--- src/rtl/vpu_fwd_pkg.sv ---
// Shared constants and types for the vector forwarding stage.
package vpu_fwd_pkg;

    localparam int LANES     = 8;
    localparam int EW        = 64;
    localparam int VREG_BITS = 5;
    localparam int VER_BITS  = 4;
    localparam int TAGW      = VREG_BITS + VER_BITS;

    typedef enum logic [1:0] {
        IDLE = 2'd0,
        FILL = 2'd1,
        DONE = 2'd2
    } fwd_state_t;

    typedef logic [TAGW-1:0] tag_t;

endpackage

--- src/rtl/vpu_lane_collect.sv ---
// One lane's result register and completion flag.
module vpu_lane_collect
    import vpu_fwd_pkg::*;
(
    input  logic          clk,
    input  logic          rst,
    input  logic          i_clear,
    input  logic          i_cap_en,
    input  logic [EW-1:0] i_data,
    output logic [EW-1:0] o_data,
    output logic          o_done
);

    logic [EW-1:0] r_data;
    logic          r_done;

    // Clear wins over capture so a fresh op always starts from zeroed lanes.
    always_ff @(posedge clk) begin
        if (rst || i_clear) begin
            r_data <= '0;
            r_done <= 1'b0;
        end else if (i_cap_en) begin
            r_data <= i_data;
            r_done <= 1'b1;
        end
    end

    assign o_data = r_data;
    assign o_done = r_done;

endmodule

--- src/rtl/vpu_fwd_stage.sv ---
// Result-holding forwarding stage: collects out-of-order lane results and forwards them.
// Optional macro VPU_FWD_PARTIAL_EN forwards each lane as soon as it completes.
module vpu_fwd_stage
    import vpu_fwd_pkg::*;
(
    input  logic                clk,
    input  logic                rst,
    input  logic                issue_valid,
    output logic                issue_ready,
    input  logic [TAGW-1:0]     issue_tag,
    input  logic [LANES-1:0]    issue_mask,
    input  logic [LANES-1:0]    res_valid,
    input  logic [LANES*EW-1:0] res_data,
    output logic [TAGW-1:0]     fwd_tag,
    output logic [LANES-1:0]    fwd_valid_mask,
    output logic [LANES*EW-1:0] fwd_data,
    output logic                out_valid,
    input  logic                out_ready,
    output logic [TAGW-1:0]     out_tag,
    output logic [LANES-1:0]    out_mask,
    output logic [LANES*EW-1:0] out_data,
    output logic                busy
);

    fwd_state_t          r_state;
    fwd_state_t          w_stateNext;
    tag_t                r_tag;
    tag_t                w_tagNext;
    logic [LANES-1:0]    r_mask;
    logic [LANES-1:0]    w_maskNext;
    logic [LANES-1:0]    r_fwdMask;
    logic [LANES-1:0]    w_fwdMaskNext;
    logic                r_outValid;
    logic                r_busy;
    logic                w_issueFire;
    logic                w_clearLanes;
    logic [LANES-1:0]    w_capEn;
    logic [LANES-1:0]    w_done;
    logic [LANES-1:0]    w_doneNext;
    logic [LANES*EW-1:0] w_laneData;

    assign issue_ready = !rst && ((r_state == IDLE) || ((r_state == DONE) && out_ready));
    assign w_issueFire = issue_ready && issue_valid;

    // Only FILL captures; the issue edge itself never leaves FILL, so it is excluded naturally.
    assign w_capEn    = (r_state == FILL) ? (res_valid & r_mask & ~w_done) : '0;
    assign w_doneNext = w_done | w_capEn;

    // Lanes are zeroed on a new issue and whenever the stage falls back to IDLE.
    assign w_clearLanes = w_issueFire || ((r_state == DONE) && out_ready);

    genvar l;
    generate
        for (l = 0; l < LANES; l++) begin : g_lane
            vpu_lane_collect u_lane (
                .clk      (clk),
                .rst      (rst),
                .i_clear  (w_clearLanes),
                .i_cap_en (w_capEn[l]),
                .i_data   (res_data[l*EW +: EW]),
                .o_data   (w_laneData[l*EW +: EW]),
                .o_done   (w_done[l])
            );
        end
    endgenerate

    always_comb begin
        w_stateNext = r_state;
        w_tagNext   = r_tag;
        w_maskNext  = r_mask;
        unique case (r_state)
            IDLE: begin
                if (w_issueFire) begin
                    w_stateNext = (issue_mask == '0) ? DONE : FILL;
                end
            end
            FILL: begin
                if (w_doneNext == r_mask) begin
                    w_stateNext = DONE;
                end
            end
            DONE: begin
                if (w_issueFire) begin
                    w_stateNext = (issue_mask == '0) ? DONE : FILL;
                end else if (out_ready) begin
                    w_stateNext = IDLE;
                end
            end
            default: w_stateNext = IDLE;
        endcase

        if (w_issueFire) begin
            w_tagNext  = issue_tag;
            w_maskNext = issue_mask;
        end else if (w_stateNext == IDLE) begin
            w_tagNext  = '0;
            w_maskNext = '0;
        end
    end

    // Forward-mask is computed from the next state so the output register tracks it exactly.
    always_comb begin
        w_fwdMaskNext = '0;
        if (w_stateNext == DONE) begin
            w_fwdMaskNext = w_maskNext;
        end else if (w_stateNext == FILL && !w_issueFire) begin
`ifdef VPU_FWD_PARTIAL_EN
            w_fwdMaskNext = w_doneNext & r_mask;
`else
            w_fwdMaskNext = '0;
`endif
        end
    end

    always_ff @(posedge clk) begin
        if (rst) begin
            r_state    <= IDLE;
            r_tag      <= '0;
            r_mask     <= '0;
            r_fwdMask  <= '0;
            r_outValid <= 1'b0;
            r_busy     <= 1'b0;
        end else begin
            r_state    <= w_stateNext;
            r_tag      <= w_tagNext;
            r_mask     <= w_maskNext;
            r_fwdMask  <= w_fwdMaskNext;
            r_outValid <= (w_stateNext == DONE);
            r_busy     <= (w_stateNext != IDLE);
        end
    end

    assign fwd_tag        = r_tag;
    assign fwd_valid_mask = r_fwdMask;
    assign fwd_data       = w_laneData;
    assign out_valid      = r_outValid;
    assign out_tag        = r_tag;
    assign out_mask       = r_mask;
    assign out_data       = w_laneData;
    assign busy           = r_busy;

endmodule

--- config.mk ---
export PLATFORM = asap7
export DESIGN_NAME = vpu_fwd_stage
export DESIGN_NICKNAME = d
export VERILOG_FILES = /design/src/rtl/vpu_fwd_pkg.sv /design/src/rtl/vpu_lane_collect.sv /design/src/rtl/vpu_fwd_stage.sv
export SDC_FILE = /design/constraint.sdc
export NUM_CORES = 1
export LEC_CHECK = 0
export BUFFER_PORTS_ARGS = -buffer_cell BUFx4_ASAP7_75t_R
export CAP_MARGIN = 10
export CORE_AREA = 0.5 0.5 54.3 54.5
export CORNER = TC
export CTS_CLUSTER_DIAMETER = 40
export CTS_CLUSTER_SIZE = 40
export DETAILED_ROUTE_END_ITERATION = 10
export DIE_AREA = 0 0 54.8 55
export RECOVER_POWER = 50
export SYNTH_ARGS = -nofsm -noshare
export SYNTH_HDL_FRONTEND = slang
export SYNTH_SLANG_ARGS = --single-unit
--- constraint.sdc ---
# times in ps, capacitances in fF
create_clock -name clk -period 250 [get_ports clk]
set_input_delay 50 -clock clk [delete_from_list [all_inputs] [get_ports clk]]
set_output_delay 50 -clock clk [all_outputs]
set_load 1 [all_outputs]
Word level (Yosys, flattened, before mapping). Index checks and enable logic that the tools add are counted. Widths: inputs -> output; s select.

Output and inout bits: 1061. Logic and storage cells: 55. Input port bits: 541. Register bits: 549.

Mux-type cells: 11. Equal/unequal tests: 4. Reductions and logical operators: 13. Bitwise gates (word level): 5.

Operators by type and width (count): $mux 8 (3); $mux 9 (2); $and 8x8->8 (2); $mux 2 (5); $eq 8x8->1 (1); $logic_not 8->1 (1); $not 8->8 (1); $or 8x8->8 (1); $pmux 2 s3 (1); $eq 2x2->1 const B (2); $logic_not 2->1 (2); $reduce_bool 2->1 (2); $logic_and 1x1->1 (3); $logic_or 1x1->1 (3); $eq 2x1->1 const B (1); $reduce_or 2->1 (1); $logic_not 1->1 (1); $not 1->1 (1).

Longest topological paths before layout. Gate-level depths: netlist of the first run.

Word-level depth: 10. Depth in mapped cells: 8. Gate-level depth less buffers: 5.

By module. Synthesis of the first run repeated with hierarchy kept, for this count alone.

Cells, all modules: 3485. Area, all modules: 401.329 um2.

By module, submodules not included: vpu_lane_collect (instances 8, area each 42.384 um2, sequential area each 18.954 um2, cells each 345); vpu_fwd_stage (instances 1, area each 62.257 um2, sequential area each 8.165 um2, cells each 725).

Worst setup path before layout of the first run. OpenSTA, ideal clock, no wires.

Path type: register -> register. Start point: register r_state[1]. End point: register g_lane[4].u_lane.r_data[0]. Period minus slack after synthesis: 273.4 ps. Required time: 229.8 ps. Stages on the path, launching flop included: 8. Library setup time: 20.2 ps. Buffers on the path: 3. Arrival time: 253.3 ps. Path slack: -23.4 ps. Path through: DFFHQNx1 -> BUFx3 -> AND2x2 -> AO21x1 -> AOI21x1 -> BUFx3 -> BUFx2 -> OA211x2.

Cells in the longest elaborated chain, start to end: 7. Elaborated cells on any way between the ends: 10. Those cells by class: eq/ne (2); mux (1); reduce/logical (7).

RTL lines: start, declared (line vpu_fwd_stage.sv:25) `fwd_state_t r_state;`; start signal, assigned (line vpu_fwd_stage.sv:124) `r_state <= w_stateNext;`; $eq 2x2->1 (line vpu_fwd_stage.sv:42, vpu_fwd_stage.sv:50); $logic_and 1x1->1 (line vpu_fwd_stage.sv:42, vpu_fwd_stage.sv:50); $logic_or 1x1->1 (line vpu_fwd_stage.sv:42) `assign issue_ready = !rst && ((r_state == IDLE) || ((r_state == DONE) && out_ready));`; $logic_and 1x1->1 (line vpu_fwd_stage.sv:42); $logic_and 1x1->1 (line vpu_fwd_stage.sv:43) `assign w_issueFire = issue_ready && issue_valid;`; $logic_or 1x1->1 (line vpu_fwd_stage.sv:50) `assign w_clearLanes = w_issueFire || ((r_state == DONE) && out_ready);`; $logic_or 1x1->1 (line vpu_lane_collect.sv:19) `if (rst || i_clear) begin`; end signal, assigned (line vpu_lane_collect.sv:23) `r_data <= i_data;`; end, declared (line vpu_lane_collect.sv:14) `logic [EW-1:0] r_data;`.

Several ways; a longest one is shown, not always the timed one. A chain may end at the register's enable or synchronous reset.

Worst setup path in the final report of the first run.
Start point: register r_state[1]. End point: register g_lane[4].u_lane.r_data[13].

The elaborated chain is that of the path after synthesis.

==> flow_summary.toml, run 1 <==
[run_status]
status = "finished, violations left"
violations = "setup timing"

[floorplan]
die_w_um = 54.8
rows = 199
die_height_um = 55
dieArea_um2 = 3010
ioPinCount = 1602
start_util = 0.123
core_um2 = 2890

[final_layout]
fin_nets = 5660
fillers = 11500
diodes = 0
final_cells = 5717
drive_gt1_frac = 0.693
area_delta_synth_final_pct = 71.7

[drt]
num_vias = 38200
drcViolationCount = 0
ant_nets = 0
wl_um = 24500
drtIter0Drc = 817
wl_m3_um = 11000
wl_per_cell_um = 4.29
wl_m4_um = 4300
first_pass_iters = 5
wl_m2_um = 7190
viasPerCell = 6.68

[clock_tree]
htree_levels = 1
cts_buffers = 17
cts_num_sinks = 548
clkTransAtPathRegs_ps = 34
clk_latency_ps = 101
cts_root_buf = "BUFx16f"
cts_tree = "built"
clockBufferDepth = 3

[global_route]
grt_max_degree = 41
grt_pass1_wl_um = 30500
grt_overflow = 0
first_global_vias = 34300
gr-usage-all-layers = 0.0922

[power]
power-per-cell-area_nw_per_um2 = 8290
fin_total_pwr_mw = 5.04
p_leak_nw = 796
vdd_ir_drop_max_mv = 11.1

[timing]
hold_viol = 0
tightest_slew_ps = 83.3
slew_headroom = 0.740
setup_violations = 1199
fin_ws_ps = -64.1
holdWs_ps = 6.15
final_max_slew_viol_count = 0
max_freq_mhz = 3180
fin_worst_skew_ps = 22.9
rsz0062_at_grt = "true"
tns_ps = -31673
final.min_clock_period_ps = 314
finalCritPeriodShare = 1.26

[logic_synthesis]
ys_ff_latch = 548
yosys_warnings = 1
ys_types = 28
synth_nets = 3495
synth_cells = 2954
avgSynthCellArea_um2 = 0.120
yosysSeqAreaShare = 0.451
syn-cell-area_um2 = 354

[hold_path]
hold_class = "in2reg"
min_path_cells = 3

[setup_path]
path_max_fanout = 7
cp_data_arrival_time_ps = 382
required_ps = 318
critPathKind = "reg2reg"
rr_worst_depth = 9
worst_setup_path_end_kind = "flop"
start_kind = "flop"

[placed_design]
dpl.hpwl_um = 20900
dp_slack_ps = -64.8
io_buffers = 1601
gp_congestion = 0.716
post-place-cells = 4605

[run]
drv_cap = 0
==> metal layers <==
layer / vias to the layer above / GRT usage / part of all wire
M7: - / 0 / 0.00016
M6: 14 / 0.00341 / 0.0057
M5: 100 / 0.0374 / 0.075
M4: 1196 / 0.0722 / 0.18
M3: 3997 / 0.180 / 0.45
M2: 19800 / 0.163 / 0.29
M1: 13100 / - / -
==> metrics by stage <==
step	area, um2	util
after floorplan	355	-
after global placement	499	0.173
after detailed placement	499	0.173
after CTS	601	0.208
after global routing	608	0.211
final	608	0.211
==> synthesized netlist by cell type (all sizes together) <==
master,count,share of area
AND2,14,0.0035
AND3,8,0.0020
AND4,3,0.00086
AND5,1,0.00033
AO21,3,0.00074
AO22,8,0.0030
AO32,1,0.00033
AOI21,9,0.0030
AOI22,5,0.0021
AOI221,1,0.00058
BUF,699,0.15
DFFHQN,548,0.45
INV,557,0.069
NAND2,522,0.13
NOR2,12,0.0030
OA21,17,0.0049
OA211,520,0.17
OA33,3,0.0012
OAI21,1,0.00033
OR2,9,0.0022
OR3,5,0.0012
OR4,8,0.0023
==> final cells by class <==
cell class,instances,area [um2],area share
Timing Repair Buffer,2844,278,0.458
Sequential cell,548,160,0.263
Multi-Input combinational cell,1151,119,0.196
Inverter,557,25.8,0.0424
Tap cell,599,17.5,0.0287
Clock buffer,17,7.09,0.0117
Clock inverter,1,0.350,0.000576
==> power breakdown <==
group,switching (mW),leakage [nW],internal (mW),total [mW]
sequential,0.0129,120,2.60,2.62
clock,0.868,11.8,0.654,1.52
combinational,0.343,664,0.561,0.904
total,1.22,796,3.82,5.04
==> path summary, 6_finish.rpt <==
kind	startpoint	to	slack, ps
worst max-delay path	r_state[1]	g_lane[4].u_lane.o_data[13]	-64
worst max register to register	r_state[1]	g_lane[4].u_lane.o_data[13]	-64
worst min-delay path	rst	fwd_tag[7]	6
worst min register to register	g_lane[7].u_lane.o_done	g_lane[7].u_lane.o_done	66
==> worst max-delay path, stage by stage, from the launching register on <==
cell      delay [ps]
DFFHQNx1          65
BUFx3             24
BUFx4f            18
NAND2x2           15
OR4x1             43
BUFx10            26
BUFx12f           28
BUFx12f           21
NAND2x1           10
OA211x2           28
==> registers in the layout, summed over array words and instances (netlist names) <==
name                  cells
busy                      1
fwd_tag                   9
fwd_valid_mask            8
g_lane.u_lane.o_data    512
g_lane.u_lane.o_done      8
out_mask                  8
r_state                   2
==> cells in the final DEF, fill, tap and decap left out, drive strengths merged <==
master / Yosys / layout
AND4: 3 / 4
OA21: 17 / 17
AOI22: 5 / 5
AND5: 1 / 1
AND2: 14 / 14
AO21: 3 / 3
OR2: 9 / 9
AO32: 1 / 1
OA211: 520 / 520
OA33: 3 / 3
CKINVDC: 0 / 1
OAI21: 1 / 1
BUF: 699 / 2861
NAND2: 522 / 522
AND3: 8 / 8
AO22: 8 / 8
NOR2: 12 / 12
AOI21: 9 / 9
INV: 557 / 557
AOI221: 1 / 1
DFFHQN: 548 / 548
OR4: 8 / 8
OR3: 5 / 5
==> repair_timing <==
item | in CTS | in global routing
setup buffers | 98 | 18
resized for setup | 492 | 90
cloned | 24 | 9
endpoints found under the setup margin | 1569 | 1583
pin swaps | 48 | 19
endpoints found under the hold margin | 527 | 0
hold buffers | 949 | 0
==> kinds of logic (layout without fill, tap and decap cells) <==
logic type      Yosys count  after routing  share of synthesized area
buf+inv                1256           3419                      0.217
compound gates          568            568                      0.187
simple gates            582            583                      0.144
flops                   548            548                      0.451
(Power assumes the default switching activity.)
==> run 2, diff against run 1 <==
--- a/config.mk
+++ b/config.mk
@@ -5,7 +5,7 @@
 export SDC_FILE = /design/constraint.sdc
 export NUM_CORES = 1
 export LEC_CHECK = 0
-export BUFFER_PORTS_ARGS = -buffer_cell BUFx4_ASAP7_75t_R
+export ABC_AREA = 1
 export CAP_MARGIN = 10
 export CORE_AREA = 0.5 0.5 54.3 54.5
 export CORNER = TC
@@ -13,6 +13,7 @@
 export CTS_CLUSTER_SIZE = 40
 export DETAILED_ROUTE_END_ITERATION = 10
 export DIE_AREA = 0 0 54.8 55
+export DONT_BUFFER_PORTS = 1
 export RECOVER_POWER = 50
 export SYNTH_ARGS = -nofsm -noshare
 export SYNTH_HDL_FRONTEND = slang
==> run 2 against run 1 <==
  * The flow finishes with violations (hold timing, setup timing)
  * Clock-buffer cell count stayed put
  * Critical path depth stayed put
  * Sequential power hardly changed
  * Clock skew is 4.3 ps lower
  * Register-to-register slack better by 2 ps
  * Combinational power is 21% lower
  * Via count is 13% lower
  * Die area stayed put
  * Largest cell class is now registers
==> flow_summary.toml, run 2 <==
[final_layout]
largest_reg_flops = 512
final_common_cell = "BUFx2"
diodes = 0
area_delta_synth_final_pct = 27.2
fin_nets = 4810
drive_gt1_frac = 0.488
layout_common_cells = "BUFx2, INVx1, DFFHQNx1"

[run]
drv_cap = 0

[clock_tree]
clk_latency_ps = 101
cts_tree = "built"
cts_root_buf = "BUFx16f"
htree_levels = 1
clockBufferDepth = 3
cts_num_sinks = 548
clkTransAtPathRegs_ps = 52
cts_buffers = 17

[logic_synthesis]
syn-cell-area_um2 = 398
synth_flop_cell = "DFFHQNx1"
ys_types = 26
synth_compound_area_frac = 0.125
async_reset_ff_frac = 0
synth_nets = 4044
synthAdderAreaFrac = 0
ys_ff_latch = 548
yosysMostFrequentCell = "BUFx2"
synthSimpleGateAreaFrac = 0.256
synthTopCellsByCount = "BUFx2, INVx1, DFFHQNx1"
yosys.area_share.xor_xnor = 0
avgSynthCellArea_um2 = 0.114
yosys_warnings = 1
synth_comb_area_leader = "simple AND/OR/NAND/NOR gates"
synth_top_area_frac = 0.401
synthTopCellsByArea = "DFFHQNx1, NOR2x1, AO21x1, AND2x2, BUFx2"
synth_cells = 3503
yosysSeqAreaShare = 0.401
yosysTopAreaCell = "DFFHQNx1"

[floorplan]
core_um2 = 2890
dieArea_um2 = 3010
rows = 199
die_w_um = 54.8
ioPinCount = 1602
start_util = 0.138
die_height_um = 55

[drt]
num_vias = 33300
ant_nets = 0
wl_um = 23900
drtIter0Drc = 658
viasPerCell = 6.85
first_pass_iters = 6
wl_per_cell_um = 4.91
drcViolationCount = 0

[timing]
fin_worst_skew_ps = 18.7
setup_violations = 644
fin_ws_ps = -62.0
max_freq_mhz = 3200
final_max_slew_viol_count = 0
finalCritPeriodShare = 1.25
final.min_clock_period_ps = 312
slew_headroom = 0.667
tns_ps = -24618
rsz0062_at_grt = "true"
tightest_slew_ps = 106
holdWs_ps = -5.19
hold_viol = 18

[setup_path]
path_max_fanout = 34
required_ps = 339
cp_data_arrival_time_ps = 401
critPathKind = "reg2reg"
worst_setup_path_end_kind = "flop"
start_kind = "flop"

[placed_design]
gp_congestion = 0.755
io_buffers = 0
dpl.hpwl_um = 19400

[global_route]
first_global_vias = 26700
gr-usage-all-layers = 0.0867
grt_max_degree = 46
grt_pass1_wl_um = 27800
grt_overflow = 0

[power]
power-per-cell-area_nw_per_um2 = 9540
vdd_ir_drop_max_mv = 9.36
p_leak_nw = 587

[run_status]
status = "finished, violations left"
violations = "hold timing, setup timing"

[hold_path]
hold_class = "in2reg"
## run 2: cell types whose count changed in the layout (fill, tap and decap cells not counted), moves of 420 or more
cell	previous run	this run
AO21x1	3	512
OA211x2	520	1
AND2x2	14	434
NOR2x1	12	476
BUFx4	1458	8
NAND2x1	499	29
## run 2: final cells by class
class	instances	area [um2]
sequential	548	160
multi-input combinational	1679	159
inverter	577	25.4
tap	599	17.5
fill	11000	2380
clock inverter	1	0.350
clock buffer	17	7.09
timing repair buffer	1446	138
## run 2: metrics by stage
stage / util / total power [mW] / instances / setup WS, ps / cell area [um2]
final: 0.176 / 4.83 / 4867 / -62.0 / 507
after global routing: 0.176 / 4.94 / 4867 / -73.2 / 507
after CTS: 0.157 / 4.67 / 4364 / -70.2 / 453
after detailed placement: 0.129 / 2.91 / 3542 / -62.6 / 372
after global placement: 0.129 / 2.91 / 3542 / -63.7 / 372
after floorplan: - / 2.89 / 3503 / -13.0 / 403
## run 2: worst max-delay path, cell delays in order (launching register included)
cell	delay, ps
DFFHQNx1	60
BUFx3	25
INVx5	9
NOR2x2	12
BUFx3	25
AND3x4	37
BUFx6f	41
NOR2x1	24
AO21x1	28
AND2x2	22
## run 2: kinds of logic (layout without fill, tap and decap cells)
logic type | count (synthesis) | after routing
buf+inv | 1276 | 2041
simple gates | 1122 | 1122
compound gates | 557 | 557
flops | 548 | 548
## run 2: repair_timing
action / CTS / global route
setup buffers: 38 / 36
cloned: 38 / 41
pin swaps: 5 / 21
endpoints found under the setup margin: 1041 / 887
gates resized for setup: 161 / 246
hold buffers: 729 / 432
hold endpoints to repair: 541 / 413
## run 2: final timing paths
path,start,to,slack (ps),cells past startpoint
setup / recovery,r_state[1],g_lane[2].u_lane.o_data[41],-62,9
hold / removal,res_data[419],g_lane[6].u_lane.o_data[35],-5,4
setup reg to reg,r_state[1],g_lane[2].u_lane.o_data[41],-62,9
hold reg to reg,g_lane[4].u_lane.o_done,g_lane[4].u_lane.o_done,73,2
## run 2: report_power, final
group / total, mW / internal [mW] / switching [mW]
logic: 0.710 / 0.399 / 0.310
clock network: 1.53 / 0.655 / 0.877
registers: 2.59 / 2.59 / 0.00574
total: 4.83 / 3.64 / 1.19
## run 2: metal layers
| layer | up-vias | routed length, um | track usage |
|---|---|---|---|
| M7 | - | 107 | 0.00409 |
| M6 | 38 | 174 | 0.00663 |
| M5 | 117 | 2530 | 0.0517 |
| M4 | 1349 | 5150 | 0.0961 |
| M3 | 3663 | 9550 | 0.148 |
| M2 | 16800 | 6370 | 0.134 |
| M1 | 11400 | - | - |
==> run 3, diff against run 2 <==
==> constraint.sdc (replaced) <==
# times in ps, capacitances in fF
create_clock -name clk -period 384 [get_ports clk]
set_input_delay 76.8 -clock clk [delete_from_list [all_inputs] [get_ports clk]]
set_output_delay 76.8 -clock clk [all_outputs]
set_load 1 [all_outputs]
==> run 3 against run 2 <==
  * Sequential power down 35%
  * The run now ends clean
  * Largest cell class unchanged
  * Critical endpoint is now g_lane[6].u_lane.o_data[10]
  * Design area shrank 16%
  * Sequential cell count is the same
  * Critical path type unchanged
  * Highest routed layer unchanged
==> flow_summary.toml, run 3 (synthesized netlist as in run 2, its figures left out) <==
[drt]
wl_m2_um = 5230
drtIter0Drc = 592
wl_m4_um = 5160
highest-signal-layer = "M7"
wl_m3_um = 9900
first_pass_iters = 6
viasPerCell = 7.00
ant_nets = 0
drcViolationCount = 0
wl_um = 22900
num_vias = 29700
wl_per_cell_um = 5.39

[clock_tree]
cts_buffers = 17
clk_latency_ps = 93
cts_tree = "built"
clkTransAtPathRegs_ps = 30
clockBufferDepth = 3
cts_root_buf = "BUFx16f"
htree_levels = 1
cts_num_sinks = 548
post-cts-setup-buffers = 0

[global_route]
grt_pass1_wl_um = 27600
grt_overflow = 0
gr-usage-all-layers = 0.0868
first_global_vias = 25600
grt_max_degree = 84

[setup_path]
reg2reg_from = "r_state[1]"
path_max_fanout = 54
required_ps = 474
cp-startpoint = "r_state[1]"
cp_data_arrival_time_ps = 461
critPathKind = "reg2reg"
worst_setup_path_end_kind = "flop"
max_stage_delay_ps = 74
cp_slowest_cell = "DFFHQNx1"
crit_chain = "INVx5 -> NOR2x2 -> BUFx3 -> AND3x1 -> BUFx6f -> BUFx8 -> NOR2x1 -> AO21x1 -> BUFx2 -> AND2x2"
start_kind = "flop"
crit_buf_inv = 5
crit_family = "buffers and inverters"

[final_layout]
final_cells = 4246
largest_reg_flops = 512
area_delta_synth_final_pct = 6.89
fin_nets = 4188
drive_gt1_frac = 0.381
diodes = 0
final_common_cell = "BUFx2"
layout_common_cells = "BUFx2, INVx1, DFFHQNx1"

[placed_design]
post-place-cells = 3486
dpl.hpwl_um = 20300
io_buffers = 0
gp_congestion = 0.783

[floorplan]
ioPinCount = 1602
core_um2 = 2890
dieArea_um2 = 3010
rows = 199
die_w_um = 54.8
die_height_um = 55
start_util = 0.138

[timing]
finalCritPeriodShare = 0.967
rsz0062_at_grt = "false"
tightest_slew_ps = 175
fin_worst_skew_ps = 10.1
slew_headroom = 0.454
max_freq_mhz = 2690
final_max_slew_viol_count = 0
tns_ps = 0
hold_viol = 0
final.min_clock_period_ps = 371
setup_violations = 0

[run_status]
status = "completed"

[power]
fin_total_pwr_mw = 2.91
p_leak_nw = 456
power-per-cell-area_nw_per_um2 = 6840
vdd_ir_drop_max_mv = 9.32

[hold_path]
hold_class = "in2reg"
min_from = "res_data[135]"

[run]
drv_cap = 0
==> run 3: changes by cell type in the layout (fill, tap and decap cells not counted), sizes merged <==
cell / delta
BUF: -622
INV: +1
==> run 3: routing by layer <==
layer | global-route usage | vias to the layer above
M7 | 0.00111 | -
M4 | 0.104 | 1387
M2 | 0.110 | 15000
M5 | 0.0453 | 158
M3 | 0.165 | 3051
M6 | 0.0140 | 32
M1 | - | 10100
==> run 3: stage by stage <==
stage	cell area, um2	hold slack (ps)	setup slack (ps)	util
after detailed placement	364	75.9	32.5	0.126
after global placement	364	75.5	35.3	0.126
after floorplan	398	71.5	104	-
after CTS	423	-9.16	14.5	0.146
final	426	11.3	12.8	0.147
after global routing	426	0.0524	2.62	0.147
==> run 3: worst register-to-register path, stage delays in order (launching register included) <==
cell      delay, ps
DFFHQNx1         74
INVx5            20
NOR2x2           24
BUFx3            34
AND3x1           32
BUFx6f           22
BUFx8            50
NOR2x1           50
AO21x1           26
BUFx2            19
AND2x2           19
==> run 3: final timing paths <==
path / cells past startpoint / to / slack, ps
min: 2 / g_lane[2].u_lane.o_data[7] / 11
min reg2reg: 2 / g_lane[5].u_lane.o_done / 76
max reg2reg: 10 / g_lane[6].u_lane.o_data[10] / 13
max: 10 / g_lane[6].u_lane.o_data[10] / 13
==> run 3: cell type report <==
| class | count | area [um2] |
|---|---|---|
| clock buffers | 17 | 7.09 |
| clock inverters | 2 | 0.496 |
| fillers | 11100 | 2460 |
| inverters | 577 | 25.4 |
| multi-input cells | 1679 | 152 |
| flip-flops and latches | 548 | 160 |
| well taps | 599 | 17.5 |
| repair buffers | 824 | 63.6 |
==> run 3: power by group <==
| part | internal, mW | total, mW | switching [mW] | leakage (nW) |
|---|---|---|---|---|
| logic | 0.0999 | 0.235 | 0.134 | 324 |
| clock network | 0.428 | 0.988 | 0.560 | 12.0 |
| registers | 1.68 | 1.69 | 0.00392 | 120 |
| total | 2.21 | 2.91 | 0.699 | 456 |
==> run 3: what timing repair did <==
item                       CTS  global route
setup endpoints to repair    0            11
resized for setup            0             3
hold buffers               702            39
hold endpoints to repair   537            39
